[src/rtl/radix2_nonrestoring_divider.sv]
// Iterative signed divider: radix-2 non-restoring magnitude core with sign fix-up.
// Truncating quotient/remainder; divide-by-zero and MIN/-1 are flagged and resolved in one cycle.
module radix2_nonrestoring_divider #(
    parameter int WIDTH       = 8,
    parameter bit CHECK_PARAM = 1
) (
    input  logic             clk,
    input  logic             rst_n,
    input  logic             start,
    input  logic [WIDTH-1:0] dividend,
    input  logic [WIDTH-1:0] divisor,
    output logic             busy,
    output logic             done,
    output logic [WIDTH-1:0] quotient,
    output logic [WIDTH-1:0] remainder,
    output logic             div_by_zero,
    output logic             overflow
);

    if (CHECK_PARAM && WIDTH < 2) begin : g_chk
        $fatal(1, "radix2_nonrestoring_divider: WIDTH must be >= 2");
    end

    localparam int CW = ($clog2(WIDTH) < 1) ? 1 : $clog2(WIDTH);
    localparam logic [CW-1:0]    LAST    = CW'(WIDTH - 1);
    localparam logic [WIDTH-1:0] MIN_VAL = {1'b1, {(WIDTH-1){1'b0}}};

    typedef enum logic [1:0] {IDLE, CALC, FIX} state_t;
    typedef enum logic [1:0] {K_NORM, K_DBZ, K_OVF} kind_t;

    state_t state, state_nx;
    kind_t  kind;

    logic [WIDTH:0]   p;
    logic [WIDTH-1:0] q, d;
    logic [CW-1:0]    cnt;
    logic             sign_dd, sign_dv;

    logic             is_dbz, is_ovf;
    logic [WIDTH:0]   p_sh, p_step;
    logic [WIDTH-1:0] r_mag;

    assign is_dbz = (divisor == '0);
    assign is_ovf = (dividend == MIN_VAL) && (divisor == '1);

    // One non-restoring step; p[WIDTH] is the sign of the partial remainder.
    assign p_sh   = {p[WIDTH-1:0], q[WIDTH-1]};
    assign p_step = p[WIDTH] ? p_sh + {1'b0, d} : p_sh - {1'b0, d};
    // Restored remainder is in [0, D), so WIDTH-bit arithmetic is exact.
    assign r_mag  = p[WIDTH] ? p[WIDTH-1:0] + d : p[WIDTH-1:0];

    always_ff @(posedge clk or negedge rst_n) begin
        if (!rst_n) state <= IDLE;
        else        state <= state_nx;
    end

    always_comb begin
        state_nx = state;
        case (state)
            IDLE:    if (start) state_nx = (is_dbz || is_ovf) ? FIX : CALC;
            CALC:    if (cnt == LAST) state_nx = FIX;
            FIX:     state_nx = IDLE;
            default: state_nx = IDLE;
        endcase
    end

    always_comb begin
        busy = (state != IDLE);
    end

    always_ff @(posedge clk or negedge rst_n) begin
        if (!rst_n) begin
            kind        <= K_NORM;
            p           <= '0;
            q           <= '0;
            d           <= '0;
            cnt         <= '0;
            sign_dd     <= 1'b0;
            sign_dv     <= 1'b0;
            done        <= 1'b0;
            quotient    <= '0;
            remainder   <= '0;
            div_by_zero <= 1'b0;
            overflow    <= 1'b0;
        end else begin
            done <= 1'b0;
            case (state)
                IDLE: if (start) begin
                    sign_dd <= dividend[WIDTH-1];
                    sign_dv <= divisor[WIDTH-1];
                    // Special cases keep the raw dividend in q for the div-by-zero remainder.
                    if (is_dbz || is_ovf) q <= dividend;
                    else q <= dividend[WIDTH-1] ? -dividend : dividend;
                    d    <= divisor[WIDTH-1] ? -divisor : divisor;
                    p    <= '0;
                    cnt  <= '0;
                    kind <= is_dbz ? K_DBZ : (is_ovf ? K_OVF : K_NORM);
                end
                CALC: begin
                    p   <= p_step;
                    q   <= {q[WIDTH-2:0], ~p_step[WIDTH]};
                    cnt <= cnt + CW'(1);
                end
                FIX: begin
                    done <= 1'b1;
                    case (kind)
                        K_DBZ: begin
                            quotient    <= '1;
                            remainder   <= q;
                            div_by_zero <= 1'b1;
                            overflow    <= 1'b0;
                        end
                        K_OVF: begin
                            quotient    <= MIN_VAL;
                            remainder   <= '0;
                            div_by_zero <= 1'b0;
                            overflow    <= 1'b1;
                        end
                        default: begin
                            quotient    <= (sign_dd ^ sign_dv) ? -q : q;
                            remainder   <= sign_dd ? -r_mag : r_mag;
                            div_by_zero <= 1'b0;
                            overflow    <= 1'b0;
                        end
                    endcase
                end
                default: ;
            endcase
        end
    end

endmodule

[config.mk]
export PLATFORM = asap7
export DESIGN_NAME = radix2_nonrestoring_divider
export DESIGN_NICKNAME = d
export VERILOG_FILES = /design/src/rtl/radix2_nonrestoring_divider.sv
export SDC_FILE = /design/constraint.sdc
export NUM_CORES = 1
export LEC_CHECK = 0
export BUFFER_PORTS_ARGS = -buffer_cell BUFx2_ASAP7_75t_R
export CAP_MARGIN = 20
export CORE_MARGIN = 2
export CORE_UTILIZATION = 30
export CORNER = TC
export DETAILED_ROUTE_END_ITERATION = 8
export PLACE_DENSITY_LB_ADDON = 0.05
export SKIP_LAST_GASP = 1
export SLEW_MARGIN = 20
export SYNTH_ARGS = -nofsm -noshare
export SYNTH_HDL_FRONTEND = slang
export SYNTH_SLANG_ARGS = --single-unit
[constraint.sdc]
# times in ps, capacitances in fF
create_clock -name clk -period 720 [get_ports clk]
set_input_delay 36 -clock clk [delete_from_list [all_inputs] [get_ports clk]]
set_output_delay 36 -clock clk [all_outputs]
set_load 0.5 [all_outputs]
# Yosys cells after proc, flatten, opt, wreduce, memory -nomap -nowiden
# Cells that the tools add are included.
# word_totals
ff_bits	53
in_bits	19
output_inout_bits	20
wordCells	65
# classes
n_addsub	8
eq_ne	9
mux	24
bitwise	2
n_reduce_logical	9
# op_table
operator	n
$mux 8	7
$pmux 8 s2	3
$neg 8->8	4
$mux 9	2
$pmux 9 s2	1
$eq 8x8->1 const B	2
$mux 2	5
$add 9x8->9	1
$sub 9x8->9	1
$add 8x8->8	1
$logic_not 8->1	1
$pmux 3 s2	1
$reduce_and 2->1	3
$eq 2x1->1 const B	2
$eq 2x2->1 const B	2
$ne 2x2->1 const B	2
$pmux 2 s2	1
$reduce_bool 2->1	2
$add 3x1->3 const B	1
$eq 3x3->1 const B	1
$mux 1	3
$mux 3	1
$logic_not 2->1	1
$logic_and 1x1->1	1
3 further kinds	3

# Depth between registers and ports, before layout
# Gate-level depths: netlist (run 1).
# logic_depth
ltp_word	6
depth_mapped	13

# Worst setup path before layout (run 1)
# Ideal clock, no wire load.
# synth_timing
path_type	register to register
start	register p[8]
end	register q[0]
arrival_ps	495.1
required_ps	711.5
slack_ps	216.3
path_stages_with_launch	14
n_path_buf	2
period_less_slack_ps	503.7
path_cell_list	DFFASRHQNx1 BUFx2 BUFx2 AND2x2 XNOR2x2 FAx1 INVx1 AO221x1 OA211x2 OA221x2 AO221x1 AND3x1 OR5x1 OA211x2
# synth_between
elab_chain_cells	3
# synth_lines
item	line_no	text
from (decl)	34	logic [WIDTH:0] p;
from (signal assigned)	100	p <= p_step;
$mux 9	48	assign p_step = p[WIDTH] ? p_sh + {1'b0, d} : p_sh - {1'b0, d};
$not 1->1	101	q <= {q[WIDTH-2:0], ~p_step[WIDTH]};
$pmux 8 s2	87	case (state)
to (signal assigned)	92	if (is_dbz || is_ovf) q <= dividend;
to (signal assigned)	93	else q <= dividend[WIDTH-1] ? -dividend : dividend;
to (signal assigned)	101	
to (decl)	35	logic [WIDTH-1:0] q, d;
# Every way passes these cells.
# A chain may end at the register's enable or synchronous reset.

# Worst setup path after layout (run 1)
# layout_timing
start	register d[0]
end	register q[0]
# layout_between
elab_chain_cells	4
# layout_lines
item	line_no	text
from (decl)	35	
from (signal assigned)	94	d <= divisor[WIDTH-1] ? -divisor : divisor;
$sub 9x8->9 or $add 9x8->9 (tied branches)	48	
$mux 9 (*)	48	
$not 1->1 (*)	101	
$pmux 8 s2 (*)	87	
# Every way passes the cells marked *; elsewhere a longest branch is shown, timed or not.

==> results.md, run 1 <==
- Clock tree synthesis found a total of between 50 and 60 sinks.
- The register area share after synthesis is 32.2%.
- The number of global-route vias before repair came to 4075.
- The tightest slew margin relative to the limit is a little under half.
- The post-placement setup slack is 208 ps.
- For this design the top-level I/O count stands at 39.
- The width of the die is between 15 and 20 um.
- The number of different library cells used by synthesis comes to 46.
- The first routing iteration left 83 violations.
- The average via count per standard cell is slightly below 7.
- The worst path needs 516 ps of the cycle, external delays included.
- For the pin with the worst max-slew slack, the measured transition is 175 ps.
- The synthesized area is 62.3 um2.
- The routed layout has 4345 vias.
- For the final database, setup skew stands at roughly 4.9 ps.
- In this run, synthesis produced a sequential element count of 53.
- The number of cell rows is 52.
- The startpoint class of the critical path is a register.
- The dominant synthesized flop cell is DFFASRHQNx1.
- The library cell used most frequently in the layout, excluding fill and tap cells, is INVx1.
- After the flow finishes, the layout carries non-filler instances totaling around 640.
- The total DRC errors in the routed layout is 0.
- The maximum buffer depth of the clock tree is 2.
- The number of hold-slack violations in the final timing report is 0.
- The root cell of the clock tree is BUFx4.
- The analysis attributes to cell leakage a power of between 40 and 50 nW.
- The total power density per cell area is between 10000 and 15000 nW/um2.
- In the layout the commonest cells are 64 x INVx1, 53 x DFFASRHQNx1, 53 x TIEHIx1, 41 x XNOR2x2, 41 x BUFx2.
- The timing-limited maximum frequency is slightly below 2000 MHz.
- The worst hold-check path type is in2async.
- Of the total synthesized cell area, the portion taken by XOR and XNOR cells is 13.7%.
- The area of the die is 339 um2.
- Data on the critical path arrives at its endpoint at approximately 570 ps.
- The synthesized netlist devotes between 20% and 30% of its cell area to compound gates.
- In this run the worst path has a maximum fanout of 11.
- Compared with the post-synthesis result, the final layout area differs by 12.4%.
- The aggregate routed wire length is between 1000 and 1500 um.
- The global-route wire length before repair is around 2300 um.
- The setup-violating endpoint count in the final report is 0.
- The worst setup path is captured at a register.
- The slowest cell on the critical path is DFFASRHQNx1.
- Setup slack on the critical path of the routed design comes to 204 ps.
- The post-synthesis average cell area is 0.136 um2.
- Port buffering added 38 buffers.
- For this run, the total global-route usage over all layers was measured as 5.14%.
- By area, the combinational part of the netlist is dominated by compound AO/OA/AOI/OAI gates.
- The worst path uses 71.7% of the clock period.
- Setup repair after global routing left no endpoint under its margin.
- Counting the buffers created by CTS gives 5.
- The number of max-slew violations in the final report is 0.
- The area share of fa/ha/maj cells after synthesis is 1.82%.
- The TritonCTS clock tree is built.
- The post-layout net count is 554.
- Including well taps, the total number of placed cells is 624.
- After clock tree synthesis, the flow added hold-fix buffers numbering 1.
- The pre-antenna-repair detailed-routing pass consisted of 3 iterations.
- After clock tree synthesis, the repair step resized 0 gates.
- Once the clock tree was built, the setup fixing pass inserted 0 buffers.
- The number of antenna diodes in the final layout is 0.
- The overall die height is 18.4 um.
- The initial utilization of the core area, before any placement, comes to 31.0%.
- The post-route netlist has 34.5% of its cells at a drive strength greater than 1.
- The number of standard cells after synthesis is 457.
- After legalization and detailed placement, the total HPWL measured roughly 1100 um.
- The weighted congestion reported at the end of routability-driven placement is 0.534.
- The flow ran to the end, and the final reports show no timing, DRC or antenna violations.
- The largest vdd supply drop is 0.00189 V.
- CTS built an H-tree with a depth of 2.
- The maximum cell stage delay along the critical path is about 110 ps.
- Entering global routing, the biggest net connects 54 pins.
- Dividing the detail-routed wire length by the instance count gives 2.28 um.
- For this run, the share of the core covered by cells in the final layout is about a third.
- The critical path data required time is 779 ps.
- For the final routed database, the setup TNS stands at 0 ps.
- The clock insertion delay at the later pin of the skew report is 61 ps.
- By startpoint and endpoint, the worst setup path is classified as reg2reg.
- The Yosys warning count is 1.
- The synthesized netlist devotes between 10% and 20% of its cell area to simple gates.
- Clock-pin slew was measured on the worst setup and hold paths at 31 ps.
- The proportion of register bits with asynchronous set or reset after synthesis is 100%.
- The max-capacitance violation count is 0.
- Walking the worst path, the cells encountered are INVx1 -> AND2x2 -> XNOR2x2 -> FAx1 -> INVx1 -> AO221x1 -> OA211x2 -> OA221x2 -> AO221x1 -> AND3x1 -> OR5x1 -> OA211x2.
- The filler cells instantiated in the layout total 1007.
- In this run the remaining antenna-violating nets after routing total 0.
- The placeable core region is 201 um2.
- The total global routing overflow is 0.
## cells in the mapped netlist, types with 4 or more instances
| cell | n | area, um2 |
|---|---|---|
| INVx1 | 64 | 2.80 |
| OR4x1 | 4 | 0.408 |
| OAI22x1 | 5 | 0.729 |
| OAI21x1 | 9 | 1.05 |
| DFFASRHQNx1 | 53 | 20.1 |
| XOR2x2 | 10 | 1.60 |
| OR2x2 | 10 | 0.875 |
| AND4x1 | 5 | 0.510 |
| OA222x2 | 4 | 0.700 |
| NOR2x1 | 17 | 1.49 |
| AO221x1 | 14 | 2.04 |
| AO21x1 | 22 | 1.92 |
| OA211x2 | 5 | 0.583 |
| AND3x1 | 21 | 1.84 |
| BUFx2 | 24 | 1.75 |
| AO222x2 | 10 | 1.75 |
| XNOR2x2 | 41 | 6.58 |
| OA21x2 | 25 | 2.55 |
| NAND2x1 | 25 | 2.19 |
| AOI21x1 | 8 | 0.933 |
| AND2x2 | 15 | 1.31 |
| OR3x1 | 18 | 1.57 |
| MAJx2 | 4 | 0.525 |
| AO32x1 | 9 | 1.05 |
| NOR3x1 | 4 | 0.642 |
## state kept, by name, indices dropped and copies added (netlist names)
register and cells:
cnt 3, d 8, div_by_zero 1, done 1
kind 2, overflow 1, p 9, q 8
quotient 8, remainder 8, sign_dd 1, sign_dv 1
state 2
## final cells by class
class,instances,area (um2),share of cell area (%)
multi-input cells,311,37.2,53.1
flip-flops and latches,53,20.1,28.7
repair buffers,44,3.66,5.22
well taps,104,3.03,4.33
inverters,64,2.80,3.99
tie cells,53,2.32,3.31
clock buffers,7,0.889,1.27
clock inverters,1,0.102,0.146
## where the power goes
group	internal, mW	switching, mW	total [mW]
combinational	0.298	0.241	0.538
sequential	0.138	0.0629	0.201
clock	0.0241	0.0304	0.0544
## logic make-up (layout without fill, tap and decap cells)
kind of cell             count (synthesis)  in the layout
AO/OA/AOI/OAI                          123            123
XOR/XNOR                                53             53
adder cells (fa/ha/maj)                  7              7
buffers and inverters                   92            116
flip-flops                              53             53
other                                    1             53
AND/OR/NAND/NOR                        128            128
## per-stage QoR
stage / power [mW] / instance area, um2 / hold WS (ps)
5_1_grt: 0.832 / 70.1 / 2.24
2_1_floorplan: 0.685 / 64.6 / 14.8
3_5_place_dp: 0.747 / 68.3 / 57.3
3_3_place_gp: 0.745 / 68.3 / 57.2
6_report: 0.794 / 70.1 / 3.81
4_1_cts: 0.802 / 69.4 / 3.48
## worst max-delay path: cells and delay by family, from the launching register on
kind                     cells  cell delay [ps]
AO/OA/AOI/OAI                5              189
XOR/XNOR                     1               38
adder cells (fa/ha/maj)      1               32
buffers and inverters        2               55
flip-flops                   1              107
AND/OR/NAND/NOR              3               92
## layer usage
layer  wire length [um]  global-route usage (%)  vias to the layer above
M7                    0                       0                        -
M1                    -                       -                     1687
M4                   58                    1.05                       29
M3                  759                    11.2                      130
M6                    0                       0                        0
M2                  599                    11.4                     2499
M5                   33                    1.15                        0
## final timing paths
kind / from / endpoint / slack (ps) / cells after the start
max: d[0] / q[0] / 204 / 12
min: rst_n / quotient[6] / 4 / 3
max reg2reg: d[0] / q[0] / 204 / 12
min reg2reg: quotient[7] / quotient[7] / 56 / 1
max in group asynchronous: rst_n / p[0] / 682 / 3
min in group clk: divisor[5] / d[7] / 6 / 3
(Power assumes the default switching activity.)
==> run 2, diff against run 1 <==
Settings changed: ABC_AREA from default to 1.
Clock period 720 ps to 420 ps, I/O delays scaled along.
==> results.md, run 2 <==
- The number of standard cells after synthesis is 501 (+9.6%).
- The switching power of the nets is 0.667 mW (+100%).
- The overall power after layout is 1.37 mW (+73%).
- The number of non-filler instances in the completed layout was 714 (+12%).
- The post-CTS setup-driven buffer insertion count is 0 (unchanged).
- The count of routing violations after the opening detailed-route iteration was 97 (+17%).
- The total clock sinks is 53 (unchanged).
- The maximum buffer depth of the clock tree came to 2 (unchanged).
- The total DRC errors in the routed layout was 0 (unchanged).
- The setup-violating endpoint count in the final report is 0 (unchanged).
- The part of the total power dissipated in combinational logic is 69.4% (+1.6 points).
- The worst setup path category is reg2reg.
- The clock-pin slew reported for the worst setup and hold paths after clock tree synthesis was 30 ps (about the same).
- The part of the total power dissipated in the clock network is 6.5% (-0.4 points).
- The number of clock buffers inserted by TritonCTS is 5 (unchanged).
- The number of placed instances, taps included came to 690 (+11%).
- The top register by number of flip-flops is p.
- The cell area after layout was 72.1 um2 (+2.9%).
- The number of cell rows was 52 (unchanged).
- The timing-limited maximum frequency was 2610 MHz (+35%).
- The sum of negative setup slack came to 0 ps (unchanged).
- The TritonCTS clock tree is built.
- The worst setup path is captured at a register.
- The setup slack on the worst flop-to-flop path is 38 ps (-166 ps).
- The share of power burned in registers is 24.1% (-1.2 points).
- The number of top-level pins was 39 (unchanged).
- The top cell types in the final layout, fill and taps aside, are 85 x INVx1, 57 x NAND2x1, 55 x BUFx2, 53 x DFFASRHQNx1, 53 x TIEHIx1.
- The routed wire length per instance is 2.04 um (-11%).
- The maximum number of pins on one net before global-route repair is 28 (-48%).
- The fraction of layout instances using a drive strength above 1 is 26.2% (-8.3 points).
- The leakage power figure came to 46.1 nW (+3.2%).
- The number of H-tree levels is 2 (unchanged).
- The average via count per standard cell is 6.26 (-8.2%).
- The tightest slew margin relative to the limit is 58.1% (+13 points).
- The tree is rooted in a BUFx4.
- The final clock skew came to 4.65 ps (-0.242 ps).
- The minimum clock period is 382 ps (-134 ps).
- The wire length on M4 is 79 um (+36%).
- The highest fanout seen on the critical path is 7 (-4).
- The Yosys warning count is 1 (unchanged).
- The overall routing resource usage is 5.22% (+0.076 points).
- The max-capacitance violation count is 0 (unchanged).
- Setup repair after global routing left no endpoint under its margin.
- The startpoint class of the critical path is a register.
- The most frequent cell after synthesis is INVx1.
- The HPWL after detailed placement was 1150 um (+3.4%).
- The area of the die is 341 um2 (+0.59%).
- The net switching share of the total power is 48.6% (+6.5 points).
- Leaving out fill and tap cells, the most frequent cell in the layout is INVx1.
- The final clock period utilization by the worst path was 91.1% (+19 points).
- The biggest area consumer among synthesized cells is DFFASRHQNx1.
- The logic depth of the worst register-to-register path was 13 (+1).
- The number of hold-slack violations in the final timing report is 0 (unchanged).
- The share of Yosys cell area claimed by the top area cell type is 32.0% (-0.24 points).
- The routed via count came to 4471 (+2.9%).
- The arrival time at the worst endpoint is 427 ps (-147 ps).
- The width of the die is 18.5 um (+0.29%).
- The synthesis-stage register bit count is 53 (unchanged).
- The aggregate routed wire length was 1460 um (+0.28%).
- The detailed-routed wire length on M3 is 704 um (-7.2%).
- The number of global-route vias before repair is 4159 (+2.1%).
- The first-pass iteration count of the detailed router is 4 (+1).
- The number of port buffers was 38 (unchanged).
- The final antenna-violating net count is 0 (unchanged).
- The global-route wire length before repair was 2280 um (+1.2%).
- The weighted congestion reported at the end of routability-driven placement is 0.551 (+3.2%).
- The routed length on M2 is 644 um (+7.5%).
- The placeable core region is 202 um2 (+0.38%).
- The total global routing overflow is 0 (unchanged).
- The cell count of the worst hold path is 3.
- The endpoint with the worst hold slack is sign_dv.
- The clock insertion delay at the later pin of the skew report was 62 ps (about the same).
- The post-layout net count was 631 (+14%).
- The register area share after synthesis is 32.0% (-0.24 points).
- The proportion of register bits with asynchronous set or reset after synthesis came to 100% (unchanged).
- The distinct cell type count of the synthesized netlist is 42 (-8.7%).
- The dominant synthesized flop cell is DFFASRHQNx1.
- The number of flip-flops under the largest register name was 9 (unchanged).
- The share of the core filled with cells in the final layout is 35.8% (+0.87 points).
- The internal power is 0.705 mW (+53%).
- The endpoint of the lowest-slack register-to-register path is remainder[7].
- In this run the most critical hold path is launched from divisor[7].
- The synthesized area is 62.8 um2 (+0.75%).
- The initial core utilization is 31.1% (+0.11 points).
- The run finished with clean final reports.
- The post-synthesis average cell area is 0.125 um2 (-8.1%).
- The beginning of the worst register-to-register path is d[0].
- The actual slew at the worst max-slew pin is 134 ps (-41.2 ps).
- The final-layout fill cell count is 1077 (+7.0%).
- The antenna diode instance count is 0 (unchanged).
- The critical path data required time is 465 ps (-314 ps).
- The overall die height came to 18.5 um (+0.29%).
- The total placed instance area is 70.0 um2 (+2.5%).
- The path class of the tightest hold or removal check is in2reg.
- The number of max-slew violations in the final report is 0 (unchanged).
- The largest vdd supply drop is 0.00299 V (+58%).
- In the post-synthesis netlist, the biggest area contributors are DFFASRHQNx1 32%, NAND2x1 7.9%, OAI21x1 7.8%.
- The layout-stage area growth over the synthesis result is 14.8%.
- The total power density per cell area was 19000 nW/um2 (+68%).
- By count the netlist is led by 85 x INVx1, 57 x NAND2x1, 53 x DFFASRHQNx1.
-- run 2: cell types whose count changed after synthesis, sizes merged, moves of 7 or more --
cell and delta:
XNOR2 -40, XOR2 +12, AOI21 +12, OR3 -10, AO21 +17, INV +30
AND3 -10, NAND2 +37, OAI21 +33, AO221 -7, BUF -11, NOR2 +31
AO222 -10
-- run 2: logic make-up (layout without fill, tap and decap cells) --
kind of cell | count (synthesis) | after routing | share of synthesized area [%]
AOI/OAI and AO/OA | 146 | 146 | 25.6
xor gates and xnor gates | 25 | 25 | 6.43
adders and majority gates | 4 | 4 | 1.18
buffers and inverters | 111 | 168 | 9.80
DFF | 53 | 53 | 32.0
other | 1 | 53 | 0.0696
and+or+nand+nor | 161 | 161 | 24.9
-- run 2: power groups by stage --
| stage | logic [mW] | clock network, mW | registers [mW] |
|---|---|---|---|
| 2_1_floorplan | 0.867 | 0 | 0.306 |
| 3_3_place_gp | 0.951 | 0 | 0.338 |
| 3_5_place_dp | 0.954 | 0 | 0.337 |
| 4_1_cts | 0.960 | 0.0917 | 0.332 |
| 5_1_grt | 1.01 | 0.0958 | 0.338 |
| 6_report | 0.952 | 0.0889 | 0.331 |
-- run 2: area by class of cell --
cell class                      instances  area, um2  share of cell area, %
Multi-Input combinational cell        336       36.5                   50.6
Sequential cell                        53       20.1                   27.9
Timing Repair Buffer                   66       4.99                   6.91
Inverter                               94       4.26                   5.90
Tap cell                              104       3.03                   4.21
Tie cell                               53       2.32                   3.21
Clock buffer                            7      0.787                   1.09
Clock inverter                          1      0.117                  0.162
-- run 2: how the worst max path moves through the flow --
stage / end / start / slack, ps
after detailed placement: remainder[7] / d[0] / 39
final: remainder[7] / d[0] / 38
after CTS: remainder[7] / d[0] / 38
after floorplan: p[7] / d[0] / 36
after global placement: remainder[7] / d[0] / 43
after global routing: remainder[7] / d[0] / 17
-- run 2: repair_timing --
item                      CTS  global route
hold endpoints to repair   37             1
hold buffers               15             1
gates resized for setup     0             0
-- run 2: worst max-delay path, cell delays in order, from the launching register on --
cell and delay, ps:
DFFASRHQNx1 71, BUFx3 37, NOR2x2 22, FAx1 51, OA21x2 33, INVx1 12, NOR2x1 16, NAND2x1 22
AOI21x1 17, NAND2x1 23, OAI21x1 16, NAND2x1 19, OAI21x1 12, OAI21x1 14
-- run 2: metrics by stage --
step                worst slack, ps  hold WS [ps]
global route                   17.5         0.859
global placement               42.8          52.6
floorplan                      35.7        -0.163
detailed placement             39.3          53.2
finish                         37.5          3.07
CTS                            37.7         0.174
-- run 2: per-layer routing --
| layer | part of all wire [%] | global-route usage (%) | up-vias |
|---|---|---|---|
| M7 | 0 | 0 | - |
| M6 | 0 | 0 | 0 |
| M5 | 1.8 | 0.960 | 0 |
| M4 | 5.4 | 1.40 | 22 |
| M3 | 48 | 10.3 | 153 |
| M2 | 44 | 12.6 | 2536 |
| M1 | - | - | 1760 |
==> run 3, diff against run 2 <==
==> constraint.sdc (replaced) <==
# times in ps, capacitances in fF
create_clock -name clk -period 420 [get_ports clk]
set_input_delay 42 -clock clk [delete_from_list [all_inputs] [get_ports clk]]
set_output_delay 42 -clock clk [all_outputs]
set_load 0.5 [all_outputs]
==> results.md, run 3 (synthesis gave the netlist of run 2 again) <==
- The maximum cell stage delay along the critical path is 71 ps (about the same).
- The number of flip-flops under the largest register name is 9 (unchanged).
- The post-route worst setup slack is 37.8 ps (+0.268 ps).
- The share of power burned in registers is 24.3% (+0.2 points).
- The total placed instance area is 70.0 um2 (unchanged).
- The overall die height is 18.5 um (unchanged).
- The detailed-routed wire length on M3 is 691 um (-1.8%).
- The number of global-route vias before repair was 4162 (+0.072%).
- The maximum buffer depth of the clock tree came to 2 (unchanged).
- The aggregate routed wire length is 1440 um (-1.2%).
- The cell family contributing the most delay on the critical path is simple AND/OR/NAND/NOR gates.
- The timing-limited maximum frequency is 2620 MHz (about the same).
- For this design, the slowest cell found on the critical path is DFFASRHQNx1.
- The width of the die is 18.5 um (unchanged).
- The routed via count is 4337 (-3.0%).
- The area of the multi-input gates is 36.5 um2 (unchanged).
- The part of the total power dissipated in combinational logic is 69.3% (about the same).
- The routed wire length per instance is 2.06 um (+0.88%).
- The final clock skew is 5.23 ps (+0.579 ps).
- The number of clock buffers inserted by TritonCTS came to 5 (unchanged).
- The antenna diode instance count is 0 (unchanged).
- The placeable core region is 202 um2 (unchanged).
- The number of top-level pins came to 39 (unchanged).
- The global-route wire length before repair is 2230 um (-2.0%).
- The final antenna-violating net count is 0 (unchanged).
- The number of max-slew violations in the final report is 0 (unchanged).
- The net switching share of the total power is 48.7% (+0.088 points).
- The worst setup path category is reg2reg.
- The path length in cells of the critical path was 13 (unchanged).
- The wire length on M4 came to 67 um (-15%).
- The number of hold-slack violations in the final timing report was 0 (unchanged).
- The post-placement setup slack is 37.3 ps (-2.06 ps).
- The highest fanout seen on the critical path is 7 (unchanged).
- The setup-violating endpoint count in the final report came to 0 (unchanged).
- The sum of negative setup slack is 0 ps (unchanged).
- Relative to the synthesized area, the layout overhead comes to 13.1%.
- The average via count per standard cell is 6.20 (-0.92%).
- STA classifies the critical path endpoint as a register.
- The cell area after layout is 71.0 um2 (-1.5%).
- The tightest slew margin relative to the limit is 65.4% (+7.3 points).
- Leaving out fill and tap cells, the most frequent cells in the layout are 85 x INVx1, 57 x NAND2x1, 53 x DFFASRHQNx1, 53 x TIEHIx1, 46 x NOR2x1.
- The max-capacitance violation count is 0 (unchanged).
- The total global routing overflow is 0 (unchanged).
- The root cell of the clock tree is BUFx4.
- The area of the die is 341 um2 (unchanged).
- The clock insertion delay at the later pin of the skew report was 61 ps (about the same).
- The routed length on M2 is 649 um (+0.78%).
- Leaving out fill and tap cells, the most frequent cell in the layout is INVx1.
- The part of the total power dissipated in the clock network is 6.5% (about the same).
- The HPWL after detailed placement is 1150 um (unchanged).
- The worst hold-check path type is in2async.
- The post-cts gate resize count is 0 (unchanged).
- The run finished with clean final reports.
- The internal power came to 0.702 mW (-0.41%).
- The sequential cell area came to 20.1 um2 (unchanged).
- The top register by number of flip-flops is p.
- The post-layout net count is 616 (-2.4%).
- The fraction of layout instances using a drive strength above 1 is 24.4% (-1.9 points).
- The actual slew at the worst max-slew pin came to 111 ps (-23.3 ps).
- The total power density per cell area is 19300 nW/um2 (+1.3%).
- The critical path data required time is 465 ps (about the same).
- The overall routing resource usage was 5.17% (-0.043 points).
- The switching power of the nets is 0.666 mW (about the same).
- The number of cell rows came to 52 (unchanged).
- The worst setup path is launched from a register.
- Setup repair after global routing left no endpoint under its margin.
- The critical path buffer and inverter count came to 2 (unchanged).
- The share of the core filled with cells in the final layout is 35.2% (-0.54 points).
- The logic depth of the worst register-to-register path came to 13 (unchanged).
- The overall power after layout is 1.37 mW (-0.24%).
- The total DRC errors in the routed layout is 0 (unchanged).
- The final clock period utilization by the worst path is 91.0% (about the same).
- The final-layout fill cell count is 1055 (-2.0%).
- The maximum number of pins on one net before global-route repair is 35 (+25%).
- The number of H-tree levels is 2 (unchanged).
- The worst-case hold slack came to 3.41 ps (+0.334 ps).
- The arrival time at the worst endpoint is 427 ps (about the same).
- The post-CTS setup-driven buffer insertion count is 0 (unchanged).
- The count of routing violations after the opening detailed-route iteration was 95 (-2.1%).
- The weighted congestion reported at the end of routability-driven placement came to 0.550 (-0.20%).
- The total clock sinks came to 53 (unchanged).
- The clock-pin slew reported for the worst setup and hold paths after clock tree synthesis is 32 ps (+2 ps).
- The first-pass iteration count of the detailed router is 2 (-2).
- The number of non-filler instances in the completed layout is 699 (-2.1%).
- Walking the worst path, the cells encountered are BUFx3 -> NOR2x2 -> FAx1 -> OA21x2 -> INVx1 -> NOR2x1 -> NAND2x1 -> AOI21x1 -> NAND2x1 -> OAI21x1 -> NAND2x1 -> OAI21x1 -> OAI21x1.
- The initial core utilization came to 31.1% (unchanged).
- The minimum clock period is 382 ps (-0.269 ps).
- The largest vdd supply drop is 0.00306 V (+2.5%).
- TritonCTS built the clock tree.
- The number of port buffers is 38 (unchanged).
- The leakage power figure came to 45.0 nW (-2.3%).
- The number of placed instances, taps included is 690 (unchanged).
## run 3: cell types whose count changed in the layout (fill, tap and decap cells not counted)
cell and change:
BUFx2 -15
## run 3: repair_timing
item                                    CTS  global route
endpoints found under the setup margin    0             0
endpoints found under the hold margin    19             0
hold buffers                              1             0
## run 3: cell type report
class                      instances  area share [%]
sequential                        53            28.3
tie                               53            3.26
tap                              104            4.27
multi-input combinational        336            51.4
clock buffer                       7            1.11
inverter                          94            5.99
clock inverter                     1           0.164
timing repair buffer              51            5.48
## run 3: worst paths after layout
path                            slack (ps)  startpoint            to
worst min-delay path                     3       rst_n  remainder[7]
worst max-delay path                    38        d[0]  remainder[7]
worst min register to register          54        q[3]          q[3]
worst max register to register          38        d[0]  remainder[7]
max in group asynchronous              313       rst_n          p[8]
min in group clk                         4  divisor[0]          d[0]
## run 3: power by group through the flow
| stage | Sequential, mW | Combinational (mW) | Clock, mW |
|---|---|---|---|
| final | 0.332 | 0.948 | 0.0887 |
| after global routing | 0.339 | 1.00 | 0.0948 |
| after CTS | 0.333 | 0.956 | 0.0916 |
| after detailed placement | 0.338 | 0.954 | 0 |
| after global placement | 0.338 | 0.951 | 0 |
| after floorplan | 0.306 | 0.867 | 0 |
## run 3: metal layers
| metal | vias up | track usage [%] | part of all wire (%) |
|---|---|---|---|
| M7 | - | 0 | 0 |
| M6 | 0 | 0 | 0 |
| M5 | 0 | 1.02 | 2.0 |
| M4 | 23 | 1.51 | 4.7 |
| M3 | 102 | 10.2 | 48 |
| M2 | 2483 | 12.4 | 45 |
| M1 | 1729 | - | - |
